<file path="config.mk">
export PLATFORM = asap7
export DESIGN_NAME = score_glyph_reader
export DESIGN_NICKNAME = d
export VERILOG_FILES = /design/src/rtl/score_glyph_reader.sv
export SDC_FILE = /design/constraint.sdc
export NUM_CORES = 1
export LEC_CHECK = 0
export BUFFER_PORTS_ARGS = -buffer_cell BUFx2_ASAP7_75t_R
export CAP_MARGIN = 15
export CORE_MARGIN = 1
export CORE_UTILIZATION = 33
export CORNER = WC
export DETAILED_ROUTE_END_ITERATION = 10
export HOLD_SLACK_MARGIN = 5.0
export MAX_ROUTING_LAYER = M5
export PLACE_DENSITY = 0.55
export SYNTH_ARGS = -nofsm -noshare
export SYNTH_HDL_FRONTEND = slang
export SYNTH_SLANG_ARGS = --single-unit
</file>
<file path="constraint.sdc">
# times in ps, capacitances in fF
create_clock -name clk -period 1420 [get_ports clk]
set_input_delay 213 -clock clk [delete_from_list [all_inputs] [get_ports clk]]
set_output_delay 213 -clock clk [all_outputs]
set_load 2 [all_outputs]
</file>
<file path="src/rtl/score_glyph_reader.sv">
// rtl/score_glyph_reader.sv - score BCD conversion and glyph RAM read pipeline
// Double-dabble score converter plus a 2-stage pixel-to-glyph lookup against a 1-cycle sprite RAM.
module score_glyph_reader #(
    parameter int                    DATA_WIDTH  = 8,
    parameter int                    ADDR_WIDTH  = 16,
    parameter int                    GLYPH_W     = 16,
    parameter int                    GLYPH_H     = 24,
    parameter int                    NUM_DIGITS  = 4,
    parameter logic [9:0]            ORIGIN_X    = 10'd8,
    parameter logic [9:0]            ORIGIN_Y    = 10'd8,
    parameter logic [DATA_WIDTH-1:0] TRANSPARENT = 8'h00
) (
    input  logic                  clk,
    input  logic                  reset,
    input  logic [13:0]           score_i,
    input  logic                  score_load,
    output logic                  busy,
    input  logic [9:0]            pix_x,
    input  logic [9:0]            pix_y,
    input  logic                  pix_valid,
    output logic                  mem_en,
    output logic                  mem_we,
    output logic [ADDR_WIDTH-1:0] mem_addr,
    input  logic [DATA_WIDTH-1:0] mem_data_i,
    output logic                  out_valid,
    output logic                  out_hit,
    output logic [DATA_WIDTH-1:0] out_data
);

    localparam int         BW        = 4 * NUM_DIGITS;
    localparam logic [13:0] SCORE_MAX = 14'(10 ** NUM_DIGITS - 1);
    localparam logic [10:0] X_END     = 11'(ORIGIN_X + NUM_DIGITS * GLYPH_W);
    localparam logic [10:0] Y_END     = 11'(ORIGIN_Y + GLYPH_H);

    typedef enum logic [1:0] {S_IDLE, S_CONV, S_DONE} state_t;

    state_t          r_state;
    logic [13:0]     r_bin;
    logic [BW-1:0]   r_bcd;
    logic [3:0]      r_cnt;
    logic [BW-1:0]   r_disp;
    logic [BW-1:0]   w_bcd_adj;

    logic            r_valid_d1;
    logic            r_valid_d2;
    logic            r_en_d2;

    logic [9:0]      w_dx;
    logic [9:0]      w_dy;
    logic [9:0]      w_d;
    logic [9:0]      w_gx;
    logic            w_in_box;
    logic [3:0]      w_sel;
    logic            w_sel_blank;
    logic            w_lead;
    logic            w_en;
    logic [ADDR_WIDTH-1:0] w_addr;

    always_comb begin
        w_bcd_adj = r_bcd;
        for (int k = 0; k < NUM_DIGITS; k++) begin
            if (r_bcd[k*4 +: 4] >= 4'd5)
                w_bcd_adj[k*4 +: 4] = r_bcd[k*4 +: 4] + 4'd3;
        end
    end

    // Display regs only move in DONE, so the pixel path never sees a half-converted value.
    always_ff @(posedge clk) begin
        if (reset) begin
            r_state <= S_IDLE;
            r_bin   <= '0;
            r_bcd   <= '0;
            r_cnt   <= '0;
            r_disp  <= '0;
            busy    <= 1'b0;
        end else begin
            case (r_state)
                S_IDLE: begin
                    if (score_load) begin
                        r_bin   <= (score_i > SCORE_MAX) ? SCORE_MAX : score_i;
                        r_bcd   <= '0;
                        r_cnt   <= '0;
                        busy    <= 1'b1;
                        r_state <= S_CONV;
                    end
                end
                S_CONV: begin
                    {r_bcd, r_bin} <= {w_bcd_adj, r_bin} << 1;
                    r_cnt          <= r_cnt + 4'd1;
                    if (r_cnt == 4'd13)
                        r_state <= S_DONE;
                end
                S_DONE: begin
                    r_disp  <= r_bcd;
                    busy    <= 1'b0;
                    r_state <= S_IDLE;
                end
                default: r_state <= S_IDLE;
            endcase
        end
    end

    assign w_dx     = pix_x - ORIGIN_X;
    assign w_dy     = pix_y - ORIGIN_Y;
    assign w_in_box = pix_valid
                    && (pix_x >= ORIGIN_X) && ({1'b0, pix_x} < X_END)
                    && (pix_y >= ORIGIN_Y) && ({1'b0, pix_y} < Y_END);

    // Digit 0 is the most significant nibble; leading zeros blank except the last digit.
    always_comb begin
        w_d         = 10'(32'(w_dx) / GLYPH_W);
        w_gx        = 10'(32'(w_dx) % GLYPH_W);
        w_sel       = '0;
        w_sel_blank = 1'b0;
        w_lead      = 1'b1;
        for (int k = 0; k < NUM_DIGITS; k++) begin
            w_lead = w_lead && (r_disp[(NUM_DIGITS-1-k)*4 +: 4] == 4'd0);
            if (w_d == 10'(k)) begin
                w_sel       = r_disp[(NUM_DIGITS-1-k)*4 +: 4];
                w_sel_blank = w_lead && (k != NUM_DIGITS - 1);
            end
        end
        w_en   = w_in_box && !w_sel_blank;
        w_addr = ADDR_WIDTH'(32'(w_sel) * GLYPH_W * GLYPH_H + 32'(w_dy) * GLYPH_W + 32'(w_gx));
    end

    always_ff @(posedge clk) begin
        if (reset) begin
            mem_en     <= 1'b0;
            mem_addr   <= '0;
            r_valid_d1 <= 1'b0;
            r_valid_d2 <= 1'b0;
            r_en_d2    <= 1'b0;
        end else begin
            mem_en     <= w_en;
            if (w_en)
                mem_addr <= w_addr;
            r_valid_d1 <= pix_valid;
            r_valid_d2 <= r_valid_d1;
            r_en_d2    <= mem_en;
        end
    end

    // RAM data arrives in cycle 2, already registered by the RAM itself.
    assign mem_we    = 1'b0;
    assign out_valid = r_valid_d2;
    assign out_hit   = r_en_d2 && (mem_data_i != TRANSPARENT);
    assign out_data  = out_hit ? mem_data_i : '0;

endmodule
</file>
==> results of run 1 <==
[state kept, by name (all words and copies together), names as in the netlist]
register / flops
mem_addr: 15
r_valid_d1: 1
r_disp: 16
busy: 1
r_bin: 14
r_en_d2: 1
r_bcd: 16
r_cnt: 4
mem_en: 1
out_valid: 1
r_state: 2
[kinds of logic (layout without fill, tap and decap cells)]
logic type	Yosys count	in the layout
AOI/OAI and AO/OA	143	143
adders and majority gates	3	3
xor gates and xnor gates	17	17
buffers and inverters	138	159
and+or+nand+nor	147	147
DFF	72	72
other	1	2
[routing by layer]
layer,track usage,vias up
M1,-,1773
M2,0.1321,2351
M5,0.01908,0
M4,0.02283,54
M3,0.1222,174
M6,-,0
M7,-,-
[final cells by class]
| cell class | instances | area (µm²) | area share |
|---|---|---|---|
| tap | 100 | 2.916 | 0.04306 |
| clock buffer | 16 | 2.100 | 0.03100 |
| tie | 2 | 0.08748 | 0.001292 |
| inverter | 68 | 2.989 | 0.04413 |
| timing repair buffer | 75 | 5.468 | 0.08073 |
| sequential | 72 | 21.00 | 0.3100 |
| multi-input combinational | 310 | 33.17 | 0.4898 |
[power breakdown]
group / leakage [nW] / internal [W] / switching (W)
clock network: 38.0 / 0.0000216 / 0.0000161
logic: 651 / 0.00000556 / 0.00000620
registers: 186 / 0.0000489 / 0.00000130
total: 876 / 0.0000761 / 0.0000236
[metrics by stage]
step / total power, W / cell area, µm² / hold slack [ps] / setup WS (ps)
2_1_floorplan: 0.00006207 / 62.50 / 71.70 / 398.5
4_1_cts: 0.0001013 / 67.72 / 70.13 / 469.2
3_5_place_dp: 0.00006467 / 65.62 / 72.26 / 371.9
5_1_grt: 0.0001037 / 67.72 / 72.46 / 443.2
6_report: 0.0001005 / 67.72 / 69.39 / 466.2
3_3_place_gp: 0.00006457 / 65.62 / 72.47 / 383.8
[worst reg2reg max path, stage by stage, from the launching register on]
cell,delay [ps]
DFFHQNx1_ASAP7_75t_R,102
OR4x1_ASAP7_75t_R,61
AND3x1_ASAP7_75t_R,29
OA221x2_ASAP7_75t_R,67
INVx1_ASAP7_75t_R,31
XNOR2x2_ASAP7_75t_R,62
FAx1_ASAP7_75t_R,62
INVx1_ASAP7_75t_R,53
AND2x2_ASAP7_75t_R,44
OA211x2_ASAP7_75t_R,47
AND4x1_ASAP7_75t_R,30
AOI211x1_ASAP7_75t_R,29
FAx1_ASAP7_75t_R,36
XNOR2x2_ASAP7_75t_R,51
XNOR2x2_ASAP7_75t_R,52
OA211x2_ASAP7_75t_R,48
[layout by cell type (no fill, tap or decap), types with 9 or more instances in the layout]
cell / Yosys / routed
OAI22x1_ASAP7_75t_R: 9 / 9
NOR2x1_ASAP7_75t_R: 12 / 12
OAI21x1_ASAP7_75t_R: 10 / 10
AOI21x1_ASAP7_75t_R: 12 / 12
DFFHQNx1_ASAP7_75t_R: 72 / 72
OR4x1_ASAP7_75t_R: 13 / 13
INVx1_ASAP7_75t_R: 68 / 67
XNOR2x2_ASAP7_75t_R: 13 / 13
BUFx4_ASAP7_75t_R: 0 / 9
BUFx2_ASAP7_75t_R: 66 / 78
OA21x2_ASAP7_75t_R: 17 / 17
AND2x2_ASAP7_75t_R: 22 / 22
AO32x1_ASAP7_75t_R: 16 / 16
AND3x1_ASAP7_75t_R: 14 / 14
OA211x2_ASAP7_75t_R: 42 / 42
NAND2x1_ASAP7_75t_R: 47 / 47
OR3x1_ASAP7_75t_R: 23 / 23
AO21x1_ASAP7_75t_R: 25 / 25
[worst paths after layout]
| check | cells after the start | slack [ps] | from | to |
|---|---|---|---|---|
| worst max-delay path | 17 | 466 | pix_x[8] | mem_addr[12]$_SDFFE_PP0P_ |
| worst min-delay path | 1 | 69 | r_valid_d1$_SDFF_PP0_ | out_valid$_SDFF_PP0_ |
| worst max register to register | 15 | 611 | r_disp[8]$_SDFFE_PP0P_ | mem_addr[12]$_SDFFE_PP0P_ |
| worst min register to register | 1 | 69 | r_valid_d1$_SDFF_PP0_ | out_valid$_SDFF_PP0_ |
==> results.tsv, run 1 <==
stage	metric	value	unit
floorplan	core_area	185.2	µm²
floorplan	rows	50	
routing	detailedRoute.firstIterationViolations	122	
synthesis	synth_largest_type_area_fraction	0.3361	
sta	slew-limit-headroom	0.2213	
critical_path	critPathCaptureType	flip-flop	
sta	timing_worst_slew_pin_value	249.2	ps
synthesis	synth.distinct_cells	33	
floorplan	floorplan.initialDensity	0.3373	
synthesis	synth.top_cells.by_area	DFFHQNx1_ASAP7_75t_R 34%, OA211x2_ASAP7_75t_R 7.8%, BUFx2_ASAP7_75t_R 7.7%	
synthesis	synth-async-reset-ratio	0	
final_layout	post_layout_nonfiller_instances	643	
critical_path	crit_path_max_fanout	8	
sta	finalSetupViolations	0	
routing	drt-m2-wl	493	µm
place	port_buffers	72	
sta	fin_worst_skew	5.934	ps
floorplan	design.die.area	248.3	µm²
final_layout	layout-area-overhead-vs-synth	8.426	%
routing	top_layer	M5	
routing	detail_route.vias_per_cell	6.768	
synthesis	yosys.area_share.xor_xnor	0.04412	
synthesis	gate_count_after_technology_mapping	521	
critical_path	critical_path.cell_chain	BUFx2 -> OR4x1 -> OR3x1 -> OR2x2 -> OA221x2 -> INVx1 -> XNOR2x2 -> FAx1 -> INVx1 -> AND2x2 -> OA211x2 -> AND4x1 -> AOI211x1 -> FAx1 -> XNOR2x2 -> XNOR2x2 -> OA211x2	
synthesis	yosys_warnings	1	
clocking	tritoncts	done	
sta	max_freq	1048	MHz
routing	drt.antenna.violating_nets	0	
critical_path	cp.required	1504	ps
global_routing	grt_max_degree	38	
sta	grt_setup_unrepaired	false	
synthesis	synthSimpleGateAreaFrac	0.2124	
clocking	cts_resized	0	
synthesis	synth.ff_latch_count	72	
status	outcome	complete, no violations	
sta	finalHoldViolations	0	
final_layout	n_antenna_cell	0	
critical_path	path_delay_family	simple AND/OR/NAND/NOR gates	
critical_path	cpMostUsedCell	XNOR2x2_ASAP7_75t_R	
clocking	holdBufCountCts	0	
clocking	cts_max_level	3	
final_layout	n_fill_cell	939	
synthesis	yosys_most_used_dff	DFFHQNx1_ASAP7_75t_R	
synthesis	yosys.area.top_type	DFFHQNx1_ASAP7_75t_R	
synthesis	synth_commonest_cells	72 x DFFHQNx1_ASAP7_75t_R, 68 x INVx1_ASAP7_75t_R, 66 x BUFx2_ASAP7_75t_R	
sta	clock_period_minus_worst_slack	953.8	ps
clocking	worst_skew_pair.late_latency	92	ps
place	dp_cells	627	
synthesis	synth.most_common_cell	DFFHQNx1_ASAP7_75t_R	
floorplan	die_span_in_y	15.76	µm
sta	post-route-period-util	0.6717	
clocking	numCtsBuffers	9	
power	p_leak	875.7	nW
place	place_congestion	0.6399	
flow_run	maxCapViolCount	0	
synthesis	post_synthesis_cell_area	62.46	µm²
routing	post-route-drc-count	0	
global_routing	vias_in_the_first_global_route	4204	
clocking	cts.path.max_buffers	2	
routing	m3RoutedLength	593	µm
global_routing	globalRouteOverflowTotal	0	
critical_path	crit_buf_inv	3	
sta	report.final.slew_viol_count	0	
critical_path	critical_path.slowest_cell	OR4x1_ASAP7_75t_R	
floorplan	num_io_pins	75	
synthesis	seq_area_frac_synth	0.3361	
critical_path	timing.critical_path.slowest_cell_delay	81	ps
clocking	clock_sinks	72	
synthesis	synth_comb_area_leader	compound AO/OA/AOI/OAI gates	
sta	setup_tns	0	ps
clocking	cts_root_buffer	BUFx4_ASAP7_75t_R	
synthesis	synth_compound_area_frac	0.2647	
routing	route.final.wire_length	1206	µm
power	maximum_vdd_ir_drop	0.5164	mV
hold_path	path_class_of_the_lowest_slack_min_delay_path	flip-flop to flip-flop	
routing	dr_wl_m4	71	µm
global_routing	grt_first_pass_wirelength	1971	µm
critical_path	worst-endpoint-arrival	1038	ps
final_layout	finish.net_count	587	
place	hpwl	900.5	µm
routing	dr_total_vias	4352	
clocking	worst_setup_hold_path_clk_slew	32	ps
synthesis	synth_area_per_cell	0.1199	µm²
synthesis	yosys.area_share.adder	0.009804	
power	power_per_cell_area	1484	nW/µm²
critical_path	timing_worst_setup_path_type	input pin to flip-flop	
floorplan	die_x	15.76	µm
clocking	post_cts.repair.setup_buffers	0	
final_layout	fin_util	0.3657	
critical_path	cp-start-kind	input pin	
routing	routed_wire_length_per_instance	1.876	µm
routing	drt_pre_antenna_iters	4	
global_routing	grt_util_all_layers	0.07918	
final_layout	ratio_of_cells_with_drive_above_1_in_the_final_layout	0.3683	
Power figures use the tool's default switching activity.
==> inputs of run 2 (changes only) <==
Clock period 1420 ps to 930 ps, I/O delays scaled along.
==> results.tsv, run 2 (synthesis gave the netlist of run 1 again) <==
stage	metric	value	unit	change
critical_path	path_delay_family	simple AND/OR/NAND/NOR gates		
sta	holdWs	72.48	ps	+3.096 ps
sta	grt_setup_unrepaired	false		
power	post-layout-total-power	0.0001405	W	+40%
hold_path	path_class_of_the_lowest_slack_min_delay_path	flip-flop to flip-flop		
sta	finalHoldViolations	0		unchanged
critical_path	crit_path_end	mem_addr[12]$_SDFFE_PP0P_		
global_routing	grt_util_all_layers	0.07854		-0.0006385
floorplan	floorplan.initialDensity	0.3373		unchanged
final_layout	fin_util	0.3649		-0.0008660
critical_path	cpMostUsedCell	XNOR2x2_ASAP7_75t_R		
critical_path	crit-reg2reg-launch	r_disp[8]$_SDFFE_PP0P_		
clocking	cts.path.max_buffers	2		unchanged
global_routing	globalRouteOverflowTotal	0		unchanged
clocking	worst_skew_pair.late_latency	92	ps	about the same
critical_path	critical_path.cell_chain	BUFx2 -> XNOR2x2 -> OR3x1 -> OR2x2 -> OA221x2 -> BUFx2 -> NOR2x1 -> FAx1 -> INVx1 -> AND2x2 -> OA211x2 -> AND4x1 -> AOI211x1 -> FAx1 -> XNOR2x2 -> XNOR2x2 -> OA211x2		
sta	post-route-worst-setup-slack	142.5	ps	-323.7 ps
critical_path	cp-start-kind	input pin		
final_layout	finish.net_count	592		+0.85%
global_routing	grt_first_pass_wirelength	1951	µm	-1.0%
routing	route.final.wire_length	1202	µm	-0.33%
clocking	worst_setup_hold_path_clk_slew	32	ps	about the same
routing	detail_route.vias_per_cell	6.660		-1.6%
routing	drt.antenna.violating_nets	0		unchanged
sta	timing_worst_slew_pin_value	246.0	ps	-3.225 ps
place	hpwl	896	µm	-0.50%
clocking	cts_root_buffer	BUFx4_ASAP7_75t_R		
routing	routed_wire_length_per_instance	1.855	µm	-1.1%
critical_path	timing_worst_setup_path_type	input pin to flip-flop		
floorplan	core_area	185.2	µm²	unchanged
sta	slew-limit-headroom	0.2313		+0.01008
critical_path	critical_path.slowest_cell	XNOR2x2_ASAP7_75t_R		
global_routing	grt_max_degree	36		-5.3%
routing	drt_pre_antenna_iters	4		unchanged
floorplan	rows	50		unchanged
place	place_congestion	0.6089		-4.8%
final_layout	n_fill_cell	910		-3.1%
sta	post-route-period-util	0.8468		
sta	setup_tns	0	ps	unchanged
critical_path	worst-endpoint-arrival	858	ps	-179 ps
critical_path	cp-startpoint	pix_x[3]		
final_layout	reg.largest.list	r_bcd (16), r_disp (16), mem_addr (15)		
sta	fin_worst_skew	6.569	ps	+0.6355 ps
critical_path	reg2reg_depth	15		unchanged
floorplan	design.die.area	248.3	µm²	unchanged
sta	max_freq	1270	MHz	
sta	finalSetupViolations	0		unchanged
place	port_buffers	72		unchanged
routing	dr_total_vias	4316		-0.83%
floorplan	num_io_pins	75		unchanged
sta	clock_period_minus_worst_slack	787.5	ps	
final_layout	mostFrequentLayoutCell	BUFx2_ASAP7_75t_R		
clocking	holdBufCountCts	0		unchanged
flow_run	maxCapViolCount	0		unchanged
critical_path	timing.reg2reg.setup_slack	210	ps	-401 ps
clocking	post_cts.repair.setup_buffers	0		unchanged
place	pre_cts_setup_slack	41.44	ps	-330.4 ps
floorplan	die_x	15.76	µm	unchanged
clocking	cts_resized	0		unchanged
final_layout	n_antenna_cell	0		unchanged
critical_path	timing.critical_path.slowest_cell_delay	76	ps	-5 ps
critical_path	crit_path_max_fanout	7		-1
final_layout	most-common-layout-cells	82 x BUFx2_ASAP7_75t_R, 72 x DFFHQNx1_ASAP7_75t_R, 66 x INVx1_ASAP7_75t_R		
status	outcome	complete, no violations		
floorplan	die_span_in_y	15.76	µm	unchanged
routing	detailedRoute.firstIterationViolations	164		+34%
clocking	tritoncts	done		
power	maximum_vdd_ir_drop	0.6770	mV	+31%
power	power_per_cell_area	2080	nW/µm²	+40%
clocking	numCtsBuffers	9		unchanged
final_layout	ratio_of_cells_with_drive_above_1_in_the_final_layout	0.3759		+0.007588
global_routing	vias_in_the_first_global_route	4194		-0.24%
critical_path	crit_buf_inv	3		unchanged
routing	post-route-drc-count	0		unchanged
critical_path	r2r-end	mem_addr[12]$_SDFFE_PP0P_		
critical_path	cp.required	1001	ps	-503 ps
clocking	cts_max_level	3		unchanged
power	p_leak	871.5	nW	-0.48%
sta	report.final.slew_viol_count	0		unchanged
final_layout	layout-area-overhead-vs-synth	8.169	%	
critical_path	path_depth	17		unchanged
clocking	clock_sinks	72		unchanged
critical_path	critPathCaptureType	flip-flop		
-- run 2: changes by cell type in the layout (fill, tap and decap cells not counted), sizes merged --
cell and delta:
BUF +3, INV +2
-- run 2: worst min path at each step --
| stage | cells past startpoint | slack [ps] | end | startpoint |
|---|---|---|---|---|
| 6_report | 1 | 72 | out_valid$_SDFF_PP0_ | r_valid_d1$_SDFF_PP0_ |
| 5_1_grt | 1 | 75 | out_valid$_SDFF_PP0_ | r_valid_d1$_SDFF_PP0_ |
| 4_1_cts | 1 | 73 | out_valid$_SDFF_PP0_ | r_valid_d1$_SDFF_PP0_ |
| 3_5_place_dp | 1 | 72 | out_valid$_SDFF_PP0_ | r_valid_d1$_SDFF_PP0_ |
| 3_3_place_gp | 1 | 73 | out_valid$_SDFF_PP0_ | r_valid_d1$_SDFF_PP0_ |
| 2_1_floorplan | 1 | 72 | out_valid$_SDFF_PP0_ | r_valid_d1$_SDFF_PP0_ |
-- run 2: layout make-up --
class,instances,area (µm²),area share
Clock buffer,14,1.414,0.02093
Clock inverter,2,0.1458,0.002158
Inverter,68,3.003,0.04445
Multi-Input combinational cell,310,33.17,0.4909
Sequential cell,72,21.00,0.3107
Tap cell,100,2.916,0.04316
Tie cell,2,0.08748,0.001295
Timing Repair Buffer,80,5.832,0.08632
-- run 2: where the power goes --
part,switching (W),internal (W),total (W)
combinational,0.00000949,0.00000851,0.0000187
sequential,0.00000198,0.0000747,0.0000769
clock,0.0000245,0.0000205,0.0000450
total,0.0000360,0.000104,0.000141
-- run 2: per-layer routing --
metal  up-vias  GRT usage  part of all wire  wire (µm)
M1        1783          -                 -          -
M2        2300     0.1306              0.40        482
M3         177     0.1195              0.49        587
M4          56    0.02411             0.067         81
M5           0    0.02025             0.041         49
M6           0          -                 0          0
M7           -          -                 0          0
-- run 2: stage by stage --
stage,cells,area (µm²)
floorplan,522,62.53
global placement,632,66.00
detailed placement,632,66.00
CTS,648,67.56
global route,648,67.56
finish,648,67.56
-- run 2: worst reg2reg max path: cells and delay by family (launching register included) --
kind / cells / stage delay [ps]
buf+inv: 2 / 73
fa+ha+maj: 2 / 77
flops: 1 / 102
compound gates: 4 / 148
xor+xnor: 2 / 106
simple gates: 5 / 194
==> inputs of run 3 (changes only) <==
Settings changed: PLACE_DENSITY 0.55 to 0.57.
Clock period 930 ps to 700 ps, I/O delays scaled along.
==> results.tsv, run 3 (synthesis gave the netlist of run 1 again) <==
stage	metric	value	unit	change
sta	finalSetupViolations	1		+1
final_layout	n_fill_cell	932		+2.4%
floorplan	num_io_pins	75		unchanged
clocking	numCtsBuffers	9		unchanged
sta	finalHoldViolations	0		unchanged
final_layout	n_antenna_cell	0		unchanged
critical_path	crit_buf_inv	3		unchanged
floorplan	floorplan.initialDensity	0.3373		unchanged
flow_run	maxCapViolCount	0		unchanged
floorplan	design.die.area	248.3	µm²	unchanged
routing	detailedRoute.firstIterationViolations	130		-21%
final_layout	ratio_of_cells_with_drive_above_1_in_the_final_layout	0.4124		+0.03646
critical_path	cp-start-kind	input pin		
clocking	worst_skew_pair.late_latency	94	ps	about the same
place	port_buffers	72		unchanged
place	hpwl	922.6	µm	+3.0%
routing	dr_total_vias	4458		+3.3%
clocking	cts_max_level	3		unchanged
sta	clock_period_minus_worst_slack	704.5	ps	
critical_path	cpMostUsedCell	XNOR2x2_ASAP7_75t_R		
sta	fin_worst_skew	7.014	ps	+0.4445 ps
status	failed_checks	setup timing		
critical_path	critPathCaptureType	flip-flop		
power	maximum_vdd_ir_drop	1.154	mV	+70%
final_layout	layout-area-overhead-vs-synth	13.84	%	
global_routing	globalRouteOverflowTotal	0		unchanged
final_layout	fin_util	0.3840		+0.01913
critical_path	crit_path_max_fanout	3		-4
place	place_congestion	0.5533		-9.1%
global_routing	grt_max_degree	52		+44%
floorplan	die_span_in_y	15.76	µm	unchanged
clocking	tritoncts	done		
sta	report.final.slew_viol_count	0		unchanged
sta	max_freq	1419	MHz	
global_routing	grt_first_pass_wirelength	2013	µm	+3.2%
critical_path	cp.required	786	ps	-214 ps
critical_path	worst-endpoint-arrival	791	ps	-67 ps
floorplan	rows	50		unchanged
sta	timing_worst_slew_pin_value	241.0	ps	-4.948 ps
routing	drt.antenna.violating_nets	0		unchanged
routing	route.final.wire_length	1233	µm	+2.6%
sta	post-route-worst-setup-slack	-4.486	ps	-147.0 ps
final_layout	most-common-layout-cells	104 x BUFx2_ASAP7_75t_R, 72 x DFFHQNx1_ASAP7_75t_R, 66 x INVx1_ASAP7_75t_R		
final_layout	reg.largest.list	r_bcd (16), r_disp (16), mem_addr (15)		
sta	post-route-period-util	1.006		
global_routing	vias_in_the_first_global_route	4319		+3.0%
critical_path	path_delay_family	compound AO/OA/AOI/OAI gates		
critical_path	critical_path.slowest_cell	OA221x2_ASAP7_75t_R		
clocking	worst_setup_hold_path_clk_slew	35	ps	+2 ps
floorplan	die_x	15.76	µm	unchanged
critical_path	critical_path.cell_chain	BUFx2 -> OR3x1 -> OR2x2 -> AO21x2 -> OA221x2 -> INVx2 -> XNOR2x2 -> FAx1 -> INVx1 -> AND2x2 -> OA211x2 -> AND4x1 -> AOI211x1 -> FAx1 -> XNOR2x2 -> XNOR2x2 -> OA211x2		
power	p_leak	953.4	nW	+9.4%
global_routing	grt_util_all_layers	0.08123		+0.002681
routing	routed_wire_length_per_instance	1.808	µm	-2.5%
clocking	clock_sinks	72		unchanged
status	outcome	finished, violations left		
critical_path	timing_worst_setup_path_type	input pin to flip-flop		
sta	grt_setup_unrepaired	true		
clocking	cts_root_buffer	BUFx4_ASAP7_75t_R		
final_layout	mostFrequentLayoutCell	BUFx2_ASAP7_75t_R		
routing	post-route-drc-count	0		unchanged
sta	slew-limit-headroom	0.2468		+0.01546
final_layout	finish.net_count	626		+5.7%
critical_path	timing.critical_path.slowest_cell_delay	62	ps	-14 ps
power	power_per_cell_area	3002	nW/µm²	+44%
clocking	cts.path.max_buffers	2		unchanged
routing	detail_route.vias_per_cell	6.537		-1.9%
hold_path	path_class_of_the_lowest_slack_min_delay_path	input pin to flip-flop		
floorplan	core_area	185.2	µm²	unchanged
critical_path	timing.reg2reg.setup_slack	-0.2	ps	-210 ps
routing	drt_pre_antenna_iters	4		unchanged
sta	holdWs	45.24	ps	-27.24 ps
[run 3: cell count changes in the layout (fill, tap and decap cells not counted)]
cell / previous run / this run
INVx3_ASAP7_75t_R: 2 / 0
BUFx6f_ASAP7_75t_R: 0 / 1
BUFx3_ASAP7_75t_R: 0 / 10
BUFx2_ASAP7_75t_R: 82 / 104
INVx5_ASAP7_75t_R: 0 / 1
BUFx4f_ASAP7_75t_R: 3 / 2
BUFx10_ASAP7_75t_R: 0 / 1
BUFx24_ASAP7_75t_R: 0 / 2
[run 3: final timing paths]
kind / from / endpoint / cells after the start
worst max-delay path: pix_x[5] / mem_addr[12]$_SDFFE_PP0P_ / 17
worst min-delay path: pix_valid / r_valid_d1$_SDFF_PP0_ / 2
worst max register to register: r_disp[8]$_SDFFE_PP0P_ / mem_addr[12]$_SDFFE_PP0P_ / 15
worst min register to register: r_valid_d1$_SDFF_PP0_ / out_valid$_SDFF_PP0_ / 1
[run 3: stage by stage]
stage | instance area, µm² | instances | setup TNS [ps] | power, W | setup WS [ps]
2_1_floorplan | 62.68 | 522 | -428.8 | 0.0001252 | -191.7
3_3_place_gp | 68.50 | 664 | -242.6 | 0.0001316 | -103.0
3_5_place_dp | 68.50 | 664 | -262.2 | 0.0001319 | -110.4
4_1_cts | 71.09 | 682 | 0 | 0.0002154 | 1.115
5_1_grt | 71.11 | 682 | -20.28 | 0.0002198 | -20.28
6_report | 71.11 | 682 | -4.486 | 0.0002134 | -4.486
[run 3: layout make-up]
type                       instances  area (µm²)  area share
clock buffer                      15       2.304     0.03240
clock inverter                     1      0.1021    0.001435
tie                                2     0.08748    0.001230
timing repair buffer             114       8.529      0.1200
multi-input combinational        310       33.17      0.4665
sequential                        72       21.00      0.2953
inverter                          68       3.003     0.04224
tap                              100       2.916     0.04101
[run 3: per-layer routing]
metal,GRT usage,wire (µm),vias up
M1,-,-,1851
M3,0.1239,603,177
M7,-,0,-
M4,0.02587,94,46
M6,-,0,0
M5,0.01842,45,0
M2,0.1360,490,2384
[run 3: worst register-to-register path, delay by kind of cell (launching register included)]
family                   cells  stage delay (ps)
adder cells (fa/ha/maj)      2               76
buffers and inverters        2               44
flip-flops                   1               92
AND/OR/NAND/NOR              4              150
XOR/XNOR                     3              157
AO/OA/AOI/OAI                4              176
[run 3: power breakdown]
| group | switching (W) | leakage [nW] | internal, W |
|---|---|---|---|
| logic | 0.0000129 | 722 | 0.0000124 |
| registers | 0.00000265 | 186 | 0.0000992 |
| clock network | 0.0000344 | 45.4 | 0.0000509 |
[run 3: what timing repair did]
| action | in CTS | in global routing |
|---|---|---|
| gates resized for setup | 3 | 1 |
| hold buffers | 0 | 0 |
| setup buffers | 2 | 0 |
| pin swaps | 9 | 0 |
| endpoints found under the setup margin | 1 | 1 |
